`config.mk`:
```
export PLATFORM = ihp-sg13g2
export DESIGN_NAME = gpio_bank_mmio
export DESIGN_NICKNAME = d
export VERILOG_FILES = /design/src/rtl/gpio_bank_pkg.sv /design/src/rtl/gpio_port_slice.sv /design/src/rtl/gpio_bank_mmio.sv
export SDC_FILE = /design/constraint.sdc
export NUM_CORES = 1
export LEC_CHECK = 0
export ABC_AREA = 0
export BUFFER_PORTS_ARGS = -buffer_cell sg13g2_buf_1
export CAP_MARGIN = 0
export CORE_MARGIN = 24
export CORE_UTILIZATION = 58
export CTS_BUF_LIST = sg13g2_buf_4 sg13g2_buf_8
export CTS_CLUSTER_DIAMETER = 80
export DETAILED_ROUTE_END_ITERATION = 8
export PLACE_DENSITY = 0.84
export SYNTH_ARGS = -nofsm -noshare
export SYNTH_HDL_FRONTEND = slang
export SYNTH_SLANG_ARGS = --single-unit
```
`constraint.sdc`:
```
create_clock -name clk -period 2.03 [get_ports clk]
set_clock_uncertainty 0.2 [all_clocks]
set_input_delay 0.406 -clock clk [delete_from_list [all_inputs] [get_ports clk]]
set_output_delay 0.406 -clock clk [all_outputs]
set_load 0.05 [all_outputs]
```
`src/rtl/gpio_bank_pkg.sv`:
```
// gpio_bank_pkg: register map constants and register-index enum shared by the GPIO bank.
`default_nettype none

package gpio_bank_pkg;

    localparam logic [4:0]  OFF_OUT           = 5'h00;
    localparam logic [4:0]  OFF_IN            = 5'h04;
    localparam logic [4:0]  OFF_EN            = 5'h08;
    localparam logic [4:0]  OFF_POL           = 5'h0C;
    localparam logic [4:0]  OFF_PEND          = 5'h10;
    localparam int          PORT_STRIDE       = 32;
    localparam logic [31:0] DEFAULT_BASE_ADDR = 32'h1001_0040;

    typedef enum logic [2:0] {
        REG_OUT  = OFF_OUT[4:2],
        REG_IN   = OFF_IN[4:2],
        REG_EN   = OFF_EN[4:2],
        REG_POL  = OFF_POL[4:2],
        REG_PEND = OFF_PEND[4:2],
        REG_RSV5 = 3'd5,
        REG_RSV6 = 3'd6,
        REG_RSV7 = 3'd7
    } reg_sel_t;

endpackage

`default_nettype wire

```
`src/rtl/gpio_port_slice.sv`:
```
// gpio_port_slice: one GPIO port -- OUT/EN/POL registers, 2-flop input sync,
// edge detect and sticky PEND with write-1-to-clear.
`default_nettype none

module gpio_port_slice
    import gpio_bank_pkg::*;
#(
    parameter int PORT_WIDTH = 8
) (
    input  logic                  clk,
    input  logic                  rst_n,
    input  logic [PORT_WIDTH-1:0] wdata_i,
    input  logic                  wr_out_i,
    input  logic                  wr_en_i,
    input  logic                  wr_pol_i,
    input  logic                  clr_pend_i,
    input  logic [PORT_WIDTH-1:0] pin_i,
    output logic [PORT_WIDTH-1:0] out_o,
    output logic [PORT_WIDTH-1:0] in_o,
    output logic [PORT_WIDTH-1:0] en_o,
    output logic [PORT_WIDTH-1:0] pol_o,
    output logic [PORT_WIDTH-1:0] pend_o,
    output logic                  irq_o
);

    logic [PORT_WIDTH-1:0] sync1_q, sync2_q, prev_q;
    logic [PORT_WIDTH-1:0] out_q, en_q, pol_q, pend_q, pend_d;
    logic [PORT_WIDTH-1:0] event_d;

    // New events are ORed in after the clear so a same-cycle set beats W1C.
    always_comb begin
        event_d = ((sync2_q & ~prev_q) & ~pol_q) | ((~sync2_q & prev_q) & pol_q);
        pend_d  = pend_q;
        if (clr_pend_i) begin
            pend_d = pend_q & ~wdata_i;
        end
        pend_d = pend_d | event_d;
    end

    always_ff @(posedge clk or negedge rst_n) begin
        if (!rst_n) begin
            sync1_q <= '0;
            sync2_q <= '0;
            prev_q  <= '0;
            out_q   <= '0;
            en_q    <= '0;
            pol_q   <= '0;
            pend_q  <= '0;
        end else begin
            sync1_q <= pin_i;
            sync2_q <= sync1_q;
            prev_q  <= sync2_q;
            pend_q  <= pend_d;
            if (wr_out_i) out_q <= wdata_i;
            if (wr_en_i)  en_q  <= wdata_i;
            if (wr_pol_i) pol_q <= wdata_i;
        end
    end

    assign out_o  = out_q;
    assign in_o   = sync2_q;
    assign en_o   = en_q;
    assign pol_o  = pol_q;
    assign pend_o = pend_q;
    assign irq_o  = |(pend_q & en_q);

endmodule

`default_nettype wire

```
`src/rtl/gpio_bank_mmio.sv`:
```
// gpio_bank_mmio: NUM_PORTS memory-mapped GPIO ports on the data bus with
// address decode, registered read-back, alignment error and a combined irq.
`default_nettype none

module gpio_bank_mmio
    import gpio_bank_pkg::*;
#(
    parameter int                    DATA_WIDTH = 32,
    parameter int                    ADDR_WIDTH = 32,
    parameter int                    PORT_WIDTH = 8,
    parameter int                    NUM_PORTS  = 4,
    parameter logic [ADDR_WIDTH-1:0] BASE_ADDR  = ADDR_WIDTH'(DEFAULT_BASE_ADDR)
) (
    input  logic                            clk,
    input  logic                            reset,
    input  logic [ADDR_WIDTH-1:0]           addr,
    input  logic [DATA_WIDTH-1:0]           wdata,
    input  logic                            we,
    input  logic                            re,
    output logic                            hit,
    output logic [DATA_WIDTH-1:0]           rdata,
    output logic                            rvalid,
    output logic                            align_err,
    input  logic [NUM_PORTS*PORT_WIDTH-1:0] gpio_in,
    output logic [NUM_PORTS*PORT_WIDTH-1:0] gpio_out,
    output logic                            irq
);

    localparam logic [ADDR_WIDTH-1:0] WINDOW = ADDR_WIDTH'(NUM_PORTS * PORT_STRIDE);

    logic [ADDR_WIDTH-1:0] off;
    logic                  misaligned, acc_we, acc_re;
    logic [2:0]            port_idx;
    reg_sel_t              reg_sel;

    // Sized for the maximum of 8 ports so the 3-bit port index never overruns.
    logic [PORT_WIDTH-1:0] out_a  [8];
    logic [PORT_WIDTH-1:0] in_a   [8];
    logic [PORT_WIDTH-1:0] en_a   [8];
    logic [PORT_WIDTH-1:0] pol_a  [8];
    logic [PORT_WIDTH-1:0] pend_a [8];
    logic [NUM_PORTS-1:0]  irq_vec;

    logic [PORT_WIDTH-1:0] rd_sel;
    logic [DATA_WIDTH-1:0] rdata_d;
    logic [DATA_WIDTH-1:0] rdata_q;
    logic                  rvalid_q, align_err_q, irq_q;

    assign off        = addr - BASE_ADDR;
    assign hit        = (addr >= BASE_ADDR) && (off < WINDOW);
    assign misaligned = |off[1:0];
    assign port_idx   = off[7:5];
    assign reg_sel    = reg_sel_t'(off[4:2]);
    assign acc_we     = we && hit && !misaligned;
    assign acc_re     = re && hit && !misaligned;

    for (genvar p = 0; p < 8; p++) begin : g_port
        if (p < NUM_PORTS) begin : g_slice
            logic sel;
            assign sel = acc_we && (port_idx == 3'(p));

            gpio_port_slice #(
                .PORT_WIDTH (PORT_WIDTH)
            ) u_slice (
                .clk        (clk),
                .rst_n      (reset),
                .wdata_i    (wdata[PORT_WIDTH-1:0]),
                .wr_out_i   (sel && (reg_sel == REG_OUT)),
                .wr_en_i    (sel && (reg_sel == REG_EN)),
                .wr_pol_i   (sel && (reg_sel == REG_POL)),
                .clr_pend_i (sel && (reg_sel == REG_PEND)),
                .pin_i      (gpio_in[p*PORT_WIDTH +: PORT_WIDTH]),
                .out_o      (out_a[p]),
                .in_o       (in_a[p]),
                .en_o       (en_a[p]),
                .pol_o      (pol_a[p]),
                .pend_o     (pend_a[p]),
                .irq_o      (irq_vec[p])
            );

            assign gpio_out[p*PORT_WIDTH +: PORT_WIDTH] = out_a[p];
        end else begin : g_pad
            assign out_a[p]  = '0;
            assign in_a[p]   = '0;
            assign en_a[p]   = '0;
            assign pol_a[p]  = '0;
            assign pend_a[p] = '0;
        end
    end

    always_comb begin
        rd_sel = '0;
        case (reg_sel)
            REG_OUT:  rd_sel = out_a[port_idx];
            REG_IN:   rd_sel = in_a[port_idx];
            REG_EN:   rd_sel = en_a[port_idx];
            REG_POL:  rd_sel = pol_a[port_idx];
            REG_PEND: rd_sel = pend_a[port_idx];
            default:  rd_sel = '0;
        endcase
        rdata_d                 = '0;
        rdata_d[PORT_WIDTH-1:0] = rd_sel;
    end

    // rdata samples the pre-edge register value, so a combined we+re returns old data.
    always_ff @(posedge clk or negedge reset) begin
        if (!reset) begin
            rdata_q     <= '0;
            rvalid_q    <= 1'b0;
            align_err_q <= 1'b0;
            irq_q       <= 1'b0;
        end else begin
            if (acc_re) rdata_q <= rdata_d;
            rvalid_q    <= acc_re;
            align_err_q <= hit && misaligned && (we || re);
            irq_q       <= |irq_vec;
        end
    end

    assign rdata     = rdata_q;
    assign rvalid    = rvalid_q;
    assign align_err = align_err_q;
    assign irq       = irq_q;

endmodule

`default_nettype wire
```
`ihp-sg13g2_excerpts/config.mk`:
```
# Some lines of ihp-sg13g2/config.mk
# The design's config.mk overrides what is set with ?=.
export DONT_USE_CELLS += \
sg13g2_lgcp_1 \
sg13g2_sighold \
sg13g2_slgcp_1 \
sg13g2_dfrbp_2
export MIN_ROUTING_LAYER    ?= Metal2
export MAX_ROUTING_LAYER    ?= Metal5
```
`ihp-sg13g2_excerpts/tech.lef`:
```
# Some lines of ihp-sg13g2/lef/sg13g2_tech.lef
LAYER Metal1
  TYPE ROUTING ;
  DIRECTION HORIZONTAL ;
  PITCH 0.42 ;
  WIDTH 0.16 ;
END Metal1
LAYER Metal2
  TYPE ROUTING ;
  DIRECTION VERTICAL ;
  PITCH 0.48 ;
  WIDTH 0.20 ;
END Metal2
LAYER Metal3
  TYPE ROUTING ;
  DIRECTION HORIZONTAL ;
  PITCH 0.42 ;
  WIDTH 0.20 ;
END Metal3
LAYER Metal4
  TYPE ROUTING ;
  DIRECTION VERTICAL ;
  PITCH 0.48 ;
  WIDTH 0.20 ;
END Metal4
LAYER Metal5
  TYPE ROUTING ;
  DIRECTION HORIZONTAL ;
  PITCH 0.42 ;
  WIDTH 0.20 ;
END Metal5
# Some lines of ihp-sg13g2/lef/sg13g2_stdcell.lef
SITE CoreSite
  CLASS CORE ;
  SIZE 0.48 BY 3.78 ;
END CoreSite
```
`ihp-sg13g2_excerpts/setRC.tcl`:
```
# Some lines of ihp-sg13g2/setRC.tcl
# kohm/um and pF/um, for estimates until the routed wires are extracted.
set_layer_rc -layer Metal2 -resistance 2.53519E-03 -capacitance 1.69121E-04
set_layer_rc -layer Metal3 -resistance 1.54329E-03 -capacitance 1.82832E-04
set_layer_rc -layer Metal4 -resistance 6.31424E-04 -capacitance 1.66454E-04
set_layer_rc -layer Metal5 -resistance 6.84051E-04 -capacitance 8.57431E-05
set_wire_rc -signal -resistance 2.07259E-03 -capacitance 1.73072E-04
set_wire_rc -clock -resistance 2.48603E-03 -capacitance 1.44812E-04
```
`ihp-sg13g2_excerpts/cells.lib`:
```
/* An excerpt, not the whole library; the values are those that the flow read. It holds, for a
   selection of cell families, the type with the most instances after synthesis of the first run. It
   also covers part of the worst setup path after layout of the first run. Some of that path's arcs
   have their delay table, with only the index points near the path's slews and loads. Everything
   else is left out. */
/* ihp-sg13g2/lib/sg13g2_stdcell_typ_1p20V_25C.lib */
library (sg13g2_stdcell_typ_1p20V_25C) {
  delay_model : table_lookup;
  capacitive_load_unit (1,pf);
  leakage_power_unit : "1pW";
  time_unit : "1ns";
  voltage_unit : "1V";
  nom_temperature : 25;
  nom_voltage : 1.2;
  operating_conditions (sg13g2_stdcell_typ_1p20V_25C) {
    process : 1;
    temperature : 25;
    voltage : 1.2;
  }
  lu_table_template (TIMING_DELAY_7x7ds1) {
    variable_1 : input_net_transition;
    variable_2 : total_output_net_capacitance;
  }
  cell (sg13g2_buf_1) {
    area : 7.2576;
    pin (X) {
      direction : "output";
      function : "A";
      timing () {
        related_pin : "A";
        timing_sense : positive_unate;
        timing_type : combinational;
        cell_rise (TIMING_DELAY_7x7ds1) {
          index_1 ("0.0186, 0.0966, 0.174");
          index_2 ("0.039, 0.0648, 0.108");
          values ( \
            "0.158891, 0.230819, 0.350969", \
            "0.192875, 0.26469, 0.385024", \
            "0.214343, 0.286279, 0.406452" \
          );
        }
      }
    }
    pin (A) {
      direction : "input";
      capacitance : 0.00226339;
      rise_capacitance : 0.00229273;
      fall_capacitance : 0.00223405;
    }
  }
  cell (sg13g2_buf_8) {
    area : 23.5872;
    pin (X) {
      direction : "output";
      function : "A";
      timing () {
        related_pin : "A";
        timing_sense : positive_unate;
        timing_type : combinational;
        cell_rise (TIMING_DELAY_7x7ds1) {
          index_1 ("0.0966, 0.174, 0.3294");
          index_2 ("0.001, 0.1872");
          values ( \
            "0.0936785, 0.167695", \
            "0.118276, 0.194256", \
            "0.153844, 0.234287" \
          );
        }
      }
    }
    pin (A) {
      direction : "input";
      capacitance : 0.00856578;
      rise_capacitance : 0.00870885;
      fall_capacitance : 0.00842272;
    }
  }
  cell (sg13g2_dfrbpq_1) {
    area : 48.9888;
    cell_leakage_power : 510.516;
    pin (Q) {
      direction : "output";
      function : "IQ";
    }
    pin (CLK) {
      direction : "input";
      capacitance : 0.00276968;
      rise_capacitance : 0.00296935;
      fall_capacitance : 0.00253673;
    }
    pin (D) {
      direction : "input";
      capacitance : 0.00141962;
      rise_capacitance : 0.00140953;
      fall_capacitance : 0.00142972;
    }
    pin (RESET_B) {
      direction : "input";
      capacitance : 0.00508666;
      rise_capacitance : 0.00509659;
      fall_capacitance : 0.00507838;
    }
    ff (IQ,IQN) {
      clear : "RESET_B'";
      clocked_on : "CLK";
      next_state : "D";
    }
  }
  cell (sg13g2_mux2_1) {
    area : 18.144;
    cell_leakage_power : 246.339;
    pin (X) {
      direction : "output";
      function : "(!S*A0)+(S*A1)";
    }
    pin (A0) {
      direction : "input";
      capacitance : 0.00278055;
      rise_capacitance : 0.00282301;
      fall_capacitance : 0.00273808;
    }
    pin (A1) {
      direction : "input";
      capacitance : 0.00288461;
      rise_capacitance : 0.0029269;
      fall_capacitance : 0.00284232;
    }
    pin (S) {
      direction : "input";
      capacitance : 0.00505031;
      rise_capacitance : 0.00509659;
      fall_capacitance : 0.00500403;
    }
  }
  cell (sg13g2_nand2_1) {
    area : 7.2576;
    cell_leakage_power : 81.2456;
    pin (Y) {
      direction : "output";
      function : "!(A*B)";
    }
    pin (A) {
      direction : "input";
      capacitance : 0.00288593;
      rise_capacitance : 0.00292764;
      fall_capacitance : 0.00284422;
    }
    pin (B) {
      direction : "input";
      capacitance : 0.00297812;
      rise_capacitance : 0.00309603;
      fall_capacitance : 0.0028602;
    }
  }
  cell (sg13g2_nor2_1) {
    area : 7.2576;
    pin (Y) {
      direction : "output";
      function : "!(A+B)";
      timing () {
        related_pin : "B";
        timing_sense : negative_unate;
        timing_type : combinational;
        cell_fall (TIMING_DELAY_7x7ds1) {
          index_1 ("0.0186, 0.0966, 0.174");
          index_2 ("0.001, 0.0234, 0.039");
          values ( \
            "0.0219387, 0.0737406, 0.108211", \
            "0.0431965, 0.119781, 0.157191", \
            "0.0545436, 0.154157, 0.198188" \
          );
        }
      }
    }
    pin (A) {
      direction : "input";
      capacitance : 0.00304068;
      rise_capacitance : 0.00301218;
      fall_capacitance : 0.00306918;
    }
    pin (B) {
      direction : "input";
      capacitance : 0.00291906;
      rise_capacitance : 0.00299277;
      fall_capacitance : 0.00284534;
    }
  }
  cell (sg13g2_nor2b_1) {
    area : 9.072;
    pin (Y) {
      direction : "output";
      function : "!(A+!B_N)";
      timing () {
        related_pin : "B_N";
        timing_sense : positive_unate;
        timing_type : combinational;
        cell_rise (TIMING_DELAY_7x7ds1) {
          index_1 ("0.174, 0.3294");
          index_2 ("0.001, 0.0234");
          values ( \
            "0.126989, 0.258726", \
            "0.15766, 0.290193" \
          );
        }
      }
    }
    pin (A) {
      direction : "input";
      capacitance : 0.00292348;
      rise_capacitance : 0.00299738;
      fall_capacitance : 0.00284958;
    }
    pin (B_N) {
      direction : "input";
      capacitance : 0.00226593;
      rise_capacitance : 0.00229613;
      fall_capacitance : 0.00223574;
    }
  }
}
```
Yosys cells after proc, flatten, opt, wreduce, memory -nomap -nowiden

Index checks and enable logic that the tools add are counted.
Widths: inputs -> output; s select.

Register bits after elaboration: 235
Bits in latches: 0
Memory bits (writable): 0
Memory bits (read-only): 0
Input port bits: 100
Output and inout bits: 68
Logic and storage cells: 142
Memories: 0

Add/sub/neg operators: 1
Multiply operators: 0
Div/mod/pow operators: 0
Order comparisons: 3
Eq/ne operators: 7
Shift-type cells: 0
Muxes and demuxes: 20
Bitwise logic cells: 46
Reductions and logical operators: 33

Operators with widths:

| cell                   | number |
|---|---|
| $and 8x8->8            | 24 |
| $bmux 8 s3             | 5 |
| $mux 8                 | 14 |
| $not 8->8              | 13 |
| $or 8x8->8             | 8 |
| $pmux 8 s5             | 1 |
| $ge 32x29->1 const B   | 1 |
| $lt 32x8->1 const B    | 1 |
| $reduce_or 32->1       | 1 |
| $sub 32x29->32 const B | 1 |
| $logic_and 1x1->1      | 27 |
| $eq 3x2->1 const B     | 4 |
| $eq 3x1->1 const B     | 2 |
| $logic_not 3->1        | 2 |
| $ge 4x4->1 const B     | 1 |
| $not 3->4              | 1 |
| $eq 3x3->1 const B     | 1 |
| $reduce_or 2->1        | 1 |
| $logic_not 1->1        | 1 |
| $logic_or 1x1->1       | 1 |

Logic depth before layout (Yosys ltp)

Gate-level depths: netlist of the first run.

Depth in word-level cells: 9
Mapped depth: 8
Depth with buffers taken out: 5

By module

Synthesis of the first run repeated with hierarchy kept, for this count alone.

Cells, all modules: 725
Area, all modules: 18530.2 um^2

By module, submodules not included:

| module          | times used | cells each | area an instance (um^2) | sequential area each (um^2) |
|---|---|---|---|---|
| gpio_port_slice | 4          | 128        | 3731.8                  | 2743.4 |
| gpio_bank_mmio  | 1          | 213        | 3603.1                  | 538.9 |

Least setup slack after synthesis of the first run

OpenSTA, ideal clock, no wires.

Path type: input to output
From: in addr[12]
To: out hit
Arrival: 1333 ps
Data required time: 1424 ps
Setup slack: 91 ps
Stages: 3
Path buffers: 0
Path through: nor4_2 -> nand4_1 -> nor3_1

Cells in the longest elaborated chain, start to end: 3

RTL lines:

| element             | line                 | text |
|---|---|---|
| start, declared     | gpio_bank_mmio.sv:16 | `input logic [ADDR_WIDTH-1:0] addr,` |
| $sub 32x29->32      | gpio_bank_mmio.sv:49 | `assign off = addr - BASE_ADDR;` |
| $lt 32x8->1         | gpio_bank_mmio.sv:50 | `assign hit = (addr >= BASE_ADDR) && (off < WINDOW);` |
| $logic_and 1x1->1 * | gpio_bank_mmio.sv:50 |  |
| end, declared       | gpio_bank_mmio.sv:20 | `output logic hit,` |

Mark *: on every way between the ends. The rest lies on a longest branch, timed or not.

Final worst setup path of the first run

From: in addr[6]
To: out hit

Same word-level chain as after synthesis.

The excerpt's cells in the synthesized netlist of the first run

Cells by type:

| cell type                     | number | area of all instances (um^2) |
|---|---|---|
| dfrbpq_1                      | 235    | 11512.4 |
| mux2_1                        | 108    | 1959.6 |
| nand2_1                       | 54     | 391.9 |
| buf_1                         | 39     | 283.0 |
| nor2b_1                       | 37     | 335.7 |
| nor2_1                        | 8      | 58.1 |
| buf_8                         | 2      | 47.2 |
| types not in the excerpt (23) | 297    | 3996.2 |
| all cells                     | 780    | 18584.0 |

Worst setup path after layout of the first run, arc by arc

Loads are pin plus wire capacitance. Wire resistance can move a delay away from a plain table lookup.

Path type: input to output
Input arrival: 0.4060 ns

Arc by arc:

| cell type | pins     | edges        | input wire delay (ns) | input slew (ns) | output load (pF) | cell delay (ns) |
|---|---|---|---|---|---|---|
| buf_1     | A -> X   | rise -> rise | 0.0002                | 0.0003          | 0.0567           | 0.1994 |
| nor2b_1   | B_N -> Y | rise -> rise | 0.0006                | 0.2354          | 0.0068           | 0.1733 |
| nor2_1    | B -> Y   | rise -> fall | 0.0000                | 0.0794          | 0.0227           | 0.1073 |
| nor3_1    | A -> Y   | fall -> rise | 0.0001                | 0.0921          | 0.0145           | 0.2215 |
| buf_8     | A -> X   | rise -> rise | 0.0001                | 0.2222          | 0.0564           | 0.1519 |

Arrival: 1.2615 ns
Data required time: 1.4240 ns
Setup slack: 0.1625 ns

==> impl_metrics.toml, run 1 <==
[drt]
drc = 0
drt-initial-drc-count = 444
routed_wl_mm = 37.7
vias = 7034
antenna_violating_nets_post_route = 0
vias_per_cell = 6.63
dr.pass1.iters = 4
post_drt_wl_per_cell_microns = 35.5

[die]
die_h_microns = 227
num_rows = 46
initial_core_util_pct = 59.9
fp.dieW_microns = 227
die-area_sq_um = 51500
core_sq_um = 31000
nWellTaps = 0
num_io_pins = 168

[global_routing]
grt_pass1_vias = 7291
grt_use_total_pct = 9.52
grt_pass1_wl_mm = 55.6
antenna_found_initial = 0
grt_start_max_net_pins = 9
grt_overflow = 0

[power_and_ir_drop]
seqPwrFrac_pct = 66.7
power.internal_w = 0.00792
switching_share_pct = 15.1
ir_drop_v = 0.00612
p_clk_share_pct = 28.1
finalPower_w = 0.00933
p_leak_nw = 748
p_switching_w = 0.00141
p_per_area_nw_per_um2 = 427
power_frac_comb_pct = 5.2

[worst_setup_path]
endpoint_kind = "output port"
crit_chain = "buf_1 -> nor2b_1 -> nor2_1 -> nor3_1 -> buf_8"
reg2reg_from = "g_port[1].g_slice.u_slice.out_o[1]$_DFFE_PN0P_"
r2r-end = "rdata[1]$_DFFE_PN0P_"
crit_fanout = 8
critPathArrivalTime_ps = 1260
crit_path_max_incr_delay_ps = 220
r2r_setup_slack_ps = 770
path_class = "in2out"
critPathRequiredTime_ps = 1420
rr_worst_depth = 5
start_kind = "input pin"
slowest_stage = "nor3_1"

[logic_synthesis]
synthSimpleGateAreaFrac_pct = 9.68
synth_top_area_cell = "dfrbpq_1"
synth_compound_area_share_pct = 5.27
synth_top_area_share_pct = 61.9
synth_comb_area_leader = "multiplexers"
avgSynthCellArea_sq_um = 23.8
yosysSeqAreaShare_pct = 61.9
synth_seq_cells = 235
ys_top_cells_by_area = "dfrbpq_1 62%, mux2_1 11%, mux4_1 8.0%, nand2_1 2.1%, nor2b_1 1.8%"
synth_area_sq_um = 18600
yosys_warnings = 1
yosysUniqueCellTypes = 30
synthCells = 780
synthXorXnorAreaFrac_pct = 0.0781
synthMuxAreaShare_pct = 18.5

[job]
cap_violations = 0

[sta]
drv_slew = 0
drv_fanout = 0
max_freq_ghz = 0.535
rsz0062_at_grt = "false"
final.min_clock_period_ps = 1870
finalSetupTns_ps = 0
hold_viol = 2
worst_pin_slew_ps = 339
slew_headroom_pct = 86.5
hold_slack_ps = -2.93
finalCritPeriodShare_pct = 92.0
setup_viol = 0

[cts]
cts_buffers = 39
htree_num_levels = 3
root_buffer = "buf_8"
cts_tree = "built"
post_cts_resized = 0
clock-sinks = 235
clk_latency_ps = 280
clk_path_buf_depth = 3
clk_pin_slew_worst_paths_ps = 30
cts_setup_buffers = 0

[worst_hold_path]
hold_depth = 0
min_path_type = "reg2reg"
timing.hold.worst.start = "g_port[1].g_slice.u_slice.sync1_q[2]$_DFF_PN0_"
holdPathEnd = "g_port[1].g_slice.u_slice.in_o[2]$_DFF_PN0_"

[layout]
syn_to_final_growth_pct = 17.7
nFillCells = 1242
drive_gt1_share_pct = 8.95
nets = 1160
antenna_cells = 0
fin_cells = 1061
final_util_pct = 70.5

[status]
outcome = "finished, violations left"
violations = "negative hold slack"

[placement]
dpl.hpwl_mm = 27.9
place.gp.congestion = 0.572
io_buffers = 119
dp_cells = 963
-- flip-flops by register name, indices dropped and copies added (netlist names) --
name / count
rdata: 8
rvalid: 1
g_port.g_slice.u_slice.in_o: 32
align_err: 1
g_port.g_slice.u_slice.prev_q: 32
g_port.g_slice.u_slice.pend_o: 32
irq: 1
g_port.g_slice.u_slice.en_o: 32
g_port.g_slice.u_slice.pol_o: 32
g_port.g_slice.u_slice.sync1_q: 32
g_port.g_slice.u_slice.out_o: 32
-- cell usage in the layout (no fill, tap or decap), types with 2 or more instances in the layout --
cell and n:
dfrbpq_1 235, buf_1 187, mux2_1 108, dlygate4sd3_1 56, nand2_1 54, buf_8 49, mux4_1 39, nor2b_1 37
a21oi_1 36, o21ai_1 35, inv_1 35, nor3_1 33, buf_2 26, a22oi_1 25, nand3_1 24, tielo 24
nand4_1 10, nor2_1 8, and2_1 7, nor4_2 6, buf_4 6, a21o_1 5, nor3_2 4, and4_1 3
nor2b_2 2
-- cell type report --
type	count	area, sq um	share of cell area (%)
inverter	35	191	0.871
timing repair buffer	283	2780	12.7
tie	24	174	0.796
clock inverter	1	10.9	0.0498
multi-input combinational	442	6240	28.5
clock buffer	41	967	4.42
sequential	235	11500	52.6
-- worst max-delay path: cells and delay by family --
kind | cells | cell delay (ps)
simple gates | 3 | 500
buf+inv | 2 | 350
-- worst max-delay path by stage --
stage	slack (ps)	cells after the start	end	start
2_1_floorplan	90	3	hit	addr[12]
3_3_place_gp	100	7	rdata[0]$_DFFE_PN0P_	addr[6]
3_5_place_dp	50	8	g_port[1].g_slice.u_slice.out_o[2]$_DFFE_PN0P_	addr[6]
4_1_cts	170	5	hit	addr[6]
5_1_grt	120	5	hit	addr[6]
6_report	160	5	hit	addr[6]
-- power by group through the flow --
stage	clock network [W]	registers [W]	logic, W
4_1_cts	0.00263	0.00623	0.000470
6_report	0.00262	0.00623	0.000484
5_1_grt	0.00279	0.00623	0.000516
3_3_place_gp	0	0.00628	0.000402
3_5_place_dp	0	0.00628	0.000411
2_1_floorplan	0	0.00627	0.000244
-- logic make-up after synthesis --
family | count (synthesis)
flops | 235
simple gates | 193
mux | 147
buf+inv | 102
compound gates | 101
xor+xnor | 1
other cells | 1
-- synthesized netlist by cell type --
library cell	instances
nor2b_2	2
nor3_1	33
buf_2	13
nand2b_1	1
a22oi_1	25
or4_1	1
a21oi_1	36
nand2_1	54
and2_1	7
and3_1	1
tielo	1
xor2_1	1
nor2b_1	37
nor2_2	1
o21ai_1	35
nor2_1	8
inv_1	35
nor4_1	1
buf_1	39
dfrbpq_1	235
nor3_2	4
mux2_1	108
a21o_1	5
nand4_1	10
nand3_1	24
mux4_1	39
nor4_2	6
buf_8	2
and4_1	3
buf_4	13
-- per-layer routing --
metal | wire length (microns) | up-vias | share of wire (%) | track usage (%)
Metal4 | 1710 | 3 | 4.5 | 0.520
Metal3 | 17300 | 255 | 46 | 15.7
Metal2 | 18600 | 3234 | 49 | 22.7
Metal1 | - | 3542 | - | -
Metal5 | 23 | - | 0.061 | 0
-- through the flow --
stage / cell area, sq um / setup WS, ps
2_1_floorplan: 18800 / 91.2
6_report: 21900 / 162
3_5_place_dp: 20000 / 50.0
3_3_place_gp: 20000 / 102
4_1_cts: 21800 / 167
5_1_grt: 21900 / 119
-- timing repair --
item | 4_1_cts | 5_1_grt
hold buffers | 50 | 6
endpoints found under the hold margin | 50 | 6
endpoints found under the setup margin | 0 | 0
No activity file was read; power rests on OpenSTA's default activity.
==> run 2, diff against run 1 <==
CELL_PAD_IN_SITES_DETAIL_PLACEMENT = 0   (was default)
CELL_PAD_IN_SITES_GLOBAL_PLACEMENT = 1   (was default)
CORE_UTILIZATION = 49   (was 58)
GPL_TIMING_DRIVEN = 1   (was default)
PLACE_DENSITY = default   (was 0.84)
PLACE_DENSITY_LB_ADDON = 0.1   (was default)
==> run 2 against run 1 <==
  * The run still ends with negative hold slack unresolved
  * Fmax is 0.88% lower
  * Flip-flop and latch count stayed put
  * Cell count is 0.47% higher
  * Die area up 14%
  * Core utilization is 11 points lower
  * Critical path depth unchanged
  * First-iteration DRC count shrank 23%
  * Register-to-register slack better by 40 ps
==> impl_metrics.toml, run 2 (synthesis results as in run 1) <==
[die]
initial_core_util_pct = 50.6
num_io_pins = 168
num_rows = 50
fp.dieW_microns = 243
core_sq_um = 36700
die_h_microns = 243
die-area_sq_um = 58900
nWellTaps = 0

[worst_setup_path]
reg2reg_from = "g_port[1].g_slice.u_slice.out_o[6]$_DFFE_PN0P_"
start_kind = "input pin"
path_class = "in2out"
critPathRequiredTime_ps = 1420
endpoint_kind = "output port"
r2r_setup_slack_ps = 810
r2r-end = "rdata[6]$_DFFE_PN0P_"
rr_worst_depth = 5
crit_fanout = 5
critPathArrivalTime_ps = 1280
startpoint = "addr[6]"

[global_routing]
grt_pass1_vias = 7439
antenna_found_initial = 0
grt_use_total_pct = 9.01
grt_pass1_wl_mm = 59.6
grt_start_max_net_pins = 9
grt_overflow = 0

[cts]
cts_buffers = 39
htree_num_levels = 3
clk_latency_ps = 280
clock-sinks = 235
clk_pin_slew_worst_paths_ps = 30
post_cts_resized = 0
clk_path_buf_depth = 3
root_buffer = "buf_8"
cts_tree = "built"

[placement]
place_area_sq_um = 20100
dpl.hpwl_mm = 30.2
place.gp.congestion = 0.598
dp_cells = 968
io_buffers = 119

[layout]
final_cell_mix = "235 x dfrbpq_1, 194 x buf_1, 108 x mux2_1"
layout_commonest_cell = "dfrbpq_1"
antenna_cells = 0
drive_gt1_share_pct = 8.72
syn_to_final_growth_pct = 18.0
fin_cells = 1066
nets = 1164
stdcell_area_sq_um = 21900

[status]
violations = "negative hold slack"
outcome = "finished, violations left"

[sta]
finalSetupTns_ps = 0
setup_viol = 0
worst_pin_slew_ps = 329
rsz0062_at_grt = "false"
finalCritPeriodShare_pct = 92.8
final.min_clock_period_ps = 1880
max_freq_ghz = 0.531
hold_viol = 3
drv_slew = 0
drv_fanout = 0
hold_slack_ps = -3.90
slew_headroom_pct = 86.9

[worst_hold_path]
timing.hold.worst.start = "g_port[1].g_slice.u_slice.sync1_q[7]$_DFF_PN0_"
hold_depth = 0
holdPathEnd = "g_port[1].g_slice.u_slice.in_o[7]$_DFF_PN0_"
min_path_type = "reg2reg"

[drt]
dr.pass1.iters = 4
antenna_violating_nets_post_route = 0
drt-initial-drc-count = 343
routedLengthmetal2_mm = 20.4
metal3_wirelength_mm = 19.0
vias = 6920
routed_wl_mm = 40.2
post_drt_wl_per_cell_microns = 37.7
top_layer_used = "Metal5"
drc = 0
wl_metal4_microns = 743
vias_per_cell = 6.49

[power_and_ir_drop]
p_per_area_nw_per_um2 = 427
p_leak_nw = 1080
ir_drop_v = 0.00626
finalPower_w = 0.00937

[job]
cap_violations = 0
run 2: cell count changes in the layout (fill, tap and decap cells not counted), sizes merged:
cell	change
buf	+5
dlygate4sd3	-1
inv	+1
run 2: where the power goes:
part	total (W)	internal [W]	switching (W)
clock	0.00265	0.00150	0.00116
sequential	0.00623	0.00619	0.0000323
combinational	0.000484	0.000232	0.000252
run 2: area by class of cell:
type,count,area [sq um]
clock inverters,2,16.3
repair buffers,287,2830
multi-input cells,442,6240
fillers,1806,14800
clock buffers,41,967
flip-flops and latches,235,11500
inverters,35,191
tie cells,24,174
run 2: metrics by stage:
step | utilization, % | worst slack, ps
floorplan | - | 91.2
global placement | 54.6 | 99.7
detailed placement | 54.6 | 79.5
CTS | 59.5 | 150
global route | 59.7 | 74.9
finish | 59.7 | 146
run 2: worst max path at each step:
stage,to,cells after the start
global route,hit,5
global placement,g_port[3].g_slice.u_slice.out_o[0]$_DFFE_PN0P_,8
CTS,hit,5
finish,hit,5
floorplan,hit,3
detailed placement,g_port[3].g_slice.u_slice.out_o[6]$_DFFE_PN0P_,8
run 2: repair_timing:
| action | in CTS | in global routing |
|---|---|---|
| setup buffers | 0 | 0 |
| hold buffers | 50 | 5 |
| hold endpoints to repair | 50 | 5 |
run 2: layer usage:
metal / GRT usage, % / vias up
Metal1: - / 3565
Metal2: 21.4 / 3250
Metal3: 15.2 / 102
Metal4: 0 / 3
Metal5: 0 / -
run 2: critical path, cell delays in order:
cell and delay (ps):
buf_1 110, nor2b_1 190, nor2_1 160, nor3_1 240, buf_8 160
==> run 3, diff against run 2 <==
CAP_MARGIN = default   (was 0)
RECOVER_POWER = 25   (was default)
clock period = 1.9 ns   (was 2.03 ns; I/O delays follow)
==> run 3 against run 2 <==
  * The flow still finishes with violations (negative hold slack)
  * Sequential share of layout area fell by 0.36 points
  * Non-clock buffer count rose by 12
  * Sequential power rose by 6.7%
  * Clock-buffer cell count did not move
  * Flip-flop and latch count did not move
  * Combinational power rose by 8.1%
  * Critical path depth did not move
  * Wire length fell by 1.1%
  * Worst setup slack got worse by 23 ps
  * Register-to-register slack got worse by 120 ps
  * Via count barely moved
  * Largest power group unchanged
  * Highest routed layer unchanged
==> impl_metrics.toml, run 3 (synthesis results as in run 1) <==
[cts]
htree_num_levels = 3
cts_buffers = 39
clk_pin_slew_worst_paths_ps = 30
clk_latency_ps = 270
clk_path_buf_depth = 3
clock-sinks = 235
cts_tree = "built"
root_buffer = "buf_8"

[die]
initial_core_util_pct = 50.6
die-area_sq_um = 58900
nWellTaps = 0
core_sq_um = 36700
num_io_pins = 168
num_rows = 50
fp.dieW_microns = 243
die_h_microns = 243

[sta]
drv_slew = 0
max_freq_ghz = 0.563
drv_fanout = 0
hold_slack_ps = -2.30
setup_viol = 0
final.min_clock_period_ps = 1780
finalCritPeriodShare_pct = 93.5
worst_pin_slew_ps = 325
slew_headroom_pct = 87.0
setup_ws_ps = 123
rsz0062_at_grt = "false"
finalSetupTns_ps = 0
hold_viol = 1

[placement]
dpl.hpwl_mm = 29.8
io_buffers = 119
dpl_worst_slack_ps = 63.7
place.gp.congestion = 0.595

[drt]
post_drt_wl_per_cell_microns = 36.9
drc = 0
routed_wl_mm = 39.8
vias_per_cell = 6.42
drt-initial-drc-count = 408
vias = 6919
dr.pass1.iters = 5
antenna_violating_nets_post_route = 0

[global_routing]
grt_start_max_net_pins = 9
antenna_found_initial = 0
grt_pass1_wl_mm = 58.5
grt_pass1_vias = 7476
grt_overflow = 0
grt_use_total_pct = 8.86

[worst_setup_path]
critPathArrivalTime_ps = 1200
endpoint_kind = "output port"
crit_fanout = 3
start_kind = "input pin"
critPathRequiredTime_ps = 1320
path_class = "in2out"

[layout]
antenna_cells = 0
nets = 1176
syn_to_final_growth_pct = 18.8
layout_commonest_cell = "dfrbpq_1"
drive_gt1_share_pct = 8.73
final_cell_mix = "235 x dfrbpq_1, 200 x buf_1, 108 x mux2_1"

[worst_hold_path]
min_path_type = "reg2reg"

[power_and_ir_drop]
p_per_area_nw_per_um2 = 452
p_leak_nw = 1070
ir_drop_v = 0.0102

[status]
outcome = "finished, violations left"
violations = "negative hold slack"

[job]
cap_violations = 0
run 3: cell types whose count changed in the layout (fill, tap and decap cells not counted):
cell	before	now
dlygate4sd3_1	55	60
buf_1	194	200
inv_1	36	35
buf_4	7	6
buf_8	51	53
run 3: cell type report:
type | instances | area, sq um
clock buffers | 41 | 967
clock inverters | 1 | 10.9
fillers | 1781 | 14700
inverters | 35 | 191
multi-input cells | 442 | 6240
flip-flops and latches | 235 | 11500
tie cells | 24 | 174
repair buffers | 299 | 2990
run 3: metrics by stage:
step	area (sq um)	utilization, %	instances	hold slack (ps)	power (W)
floorplan	18800	-	803	-16.4	0.00696
global placement	20200	54.9	975	-16.1	0.00715
detailed placement	20200	54.9	975	-15.8	0.00716
CTS	22100	60.2	1077	0.528	0.0100
global route	22100	60.1	1077	3.00	0.0102
finish	22100	60.1	1077	-2.30	0.00998
run 3: power by group:
group          internal (W)  switching [W]
Sequential          0.00662      0.0000340
Combinational      0.000253       0.000269
Clock               0.00160        0.00120
Total               0.00847        0.00151
run 3: worst paths after layout:
kind                                                                startpoint                                              to  slack, ps  depth (start not counted)
worst max-delay path                                                  addr[30]                                             hit        120                          5
max in group asynchronous                                                reset  g_port[1].g_slice.u_slice.out_o[5]$_DFFE_PN0P_        590                          4
min in group asynchronous                                                reset  g_port[0].g_slice.u_slice.sync1_q[6]$_DFF_PN0_        440                          3
worst min register to register  g_port[2].g_slice.u_slice.sync1_q[1]$_DFF_PN0_     g_port[2].g_slice.u_slice.in_o[1]$_DFF_PN0_         -2                          0
worst max register to register  g_port[3].g_slice.u_slice.pol_o[6]$_DFFE_PN0P_                            rdata[6]$_DFFE_PN0P_        690                          5
worst min-delay path            g_port[2].g_slice.u_slice.sync1_q[1]$_DFF_PN0_     g_port[2].g_slice.u_slice.in_o[1]$_DFF_PN0_         -2                          0
run 3: critical path, stage by stage:
cell,delay (ps)
buf_1,60
nor4_2,190
nand4_1,200
nor3_1,210
buf_8,150
run 3: timing repair:
action | 4_1_cts | 5_1_grt
gates resized for setup | 0 | 0
endpoints found under the hold margin | 60 | 0
setup endpoints to repair | 0 | 0
setup buffers | 0 | 0
hold buffers | 60 | 0
run 3: routing by layer:
layer	global-route usage [%]	wire length [microns]	vias to the layer above
Metal5	0	147	-
Metal4	0	393	7
Metal3	15.1	18700	89
Metal2	20.9	20600	3238
Metal1	-	-	3585
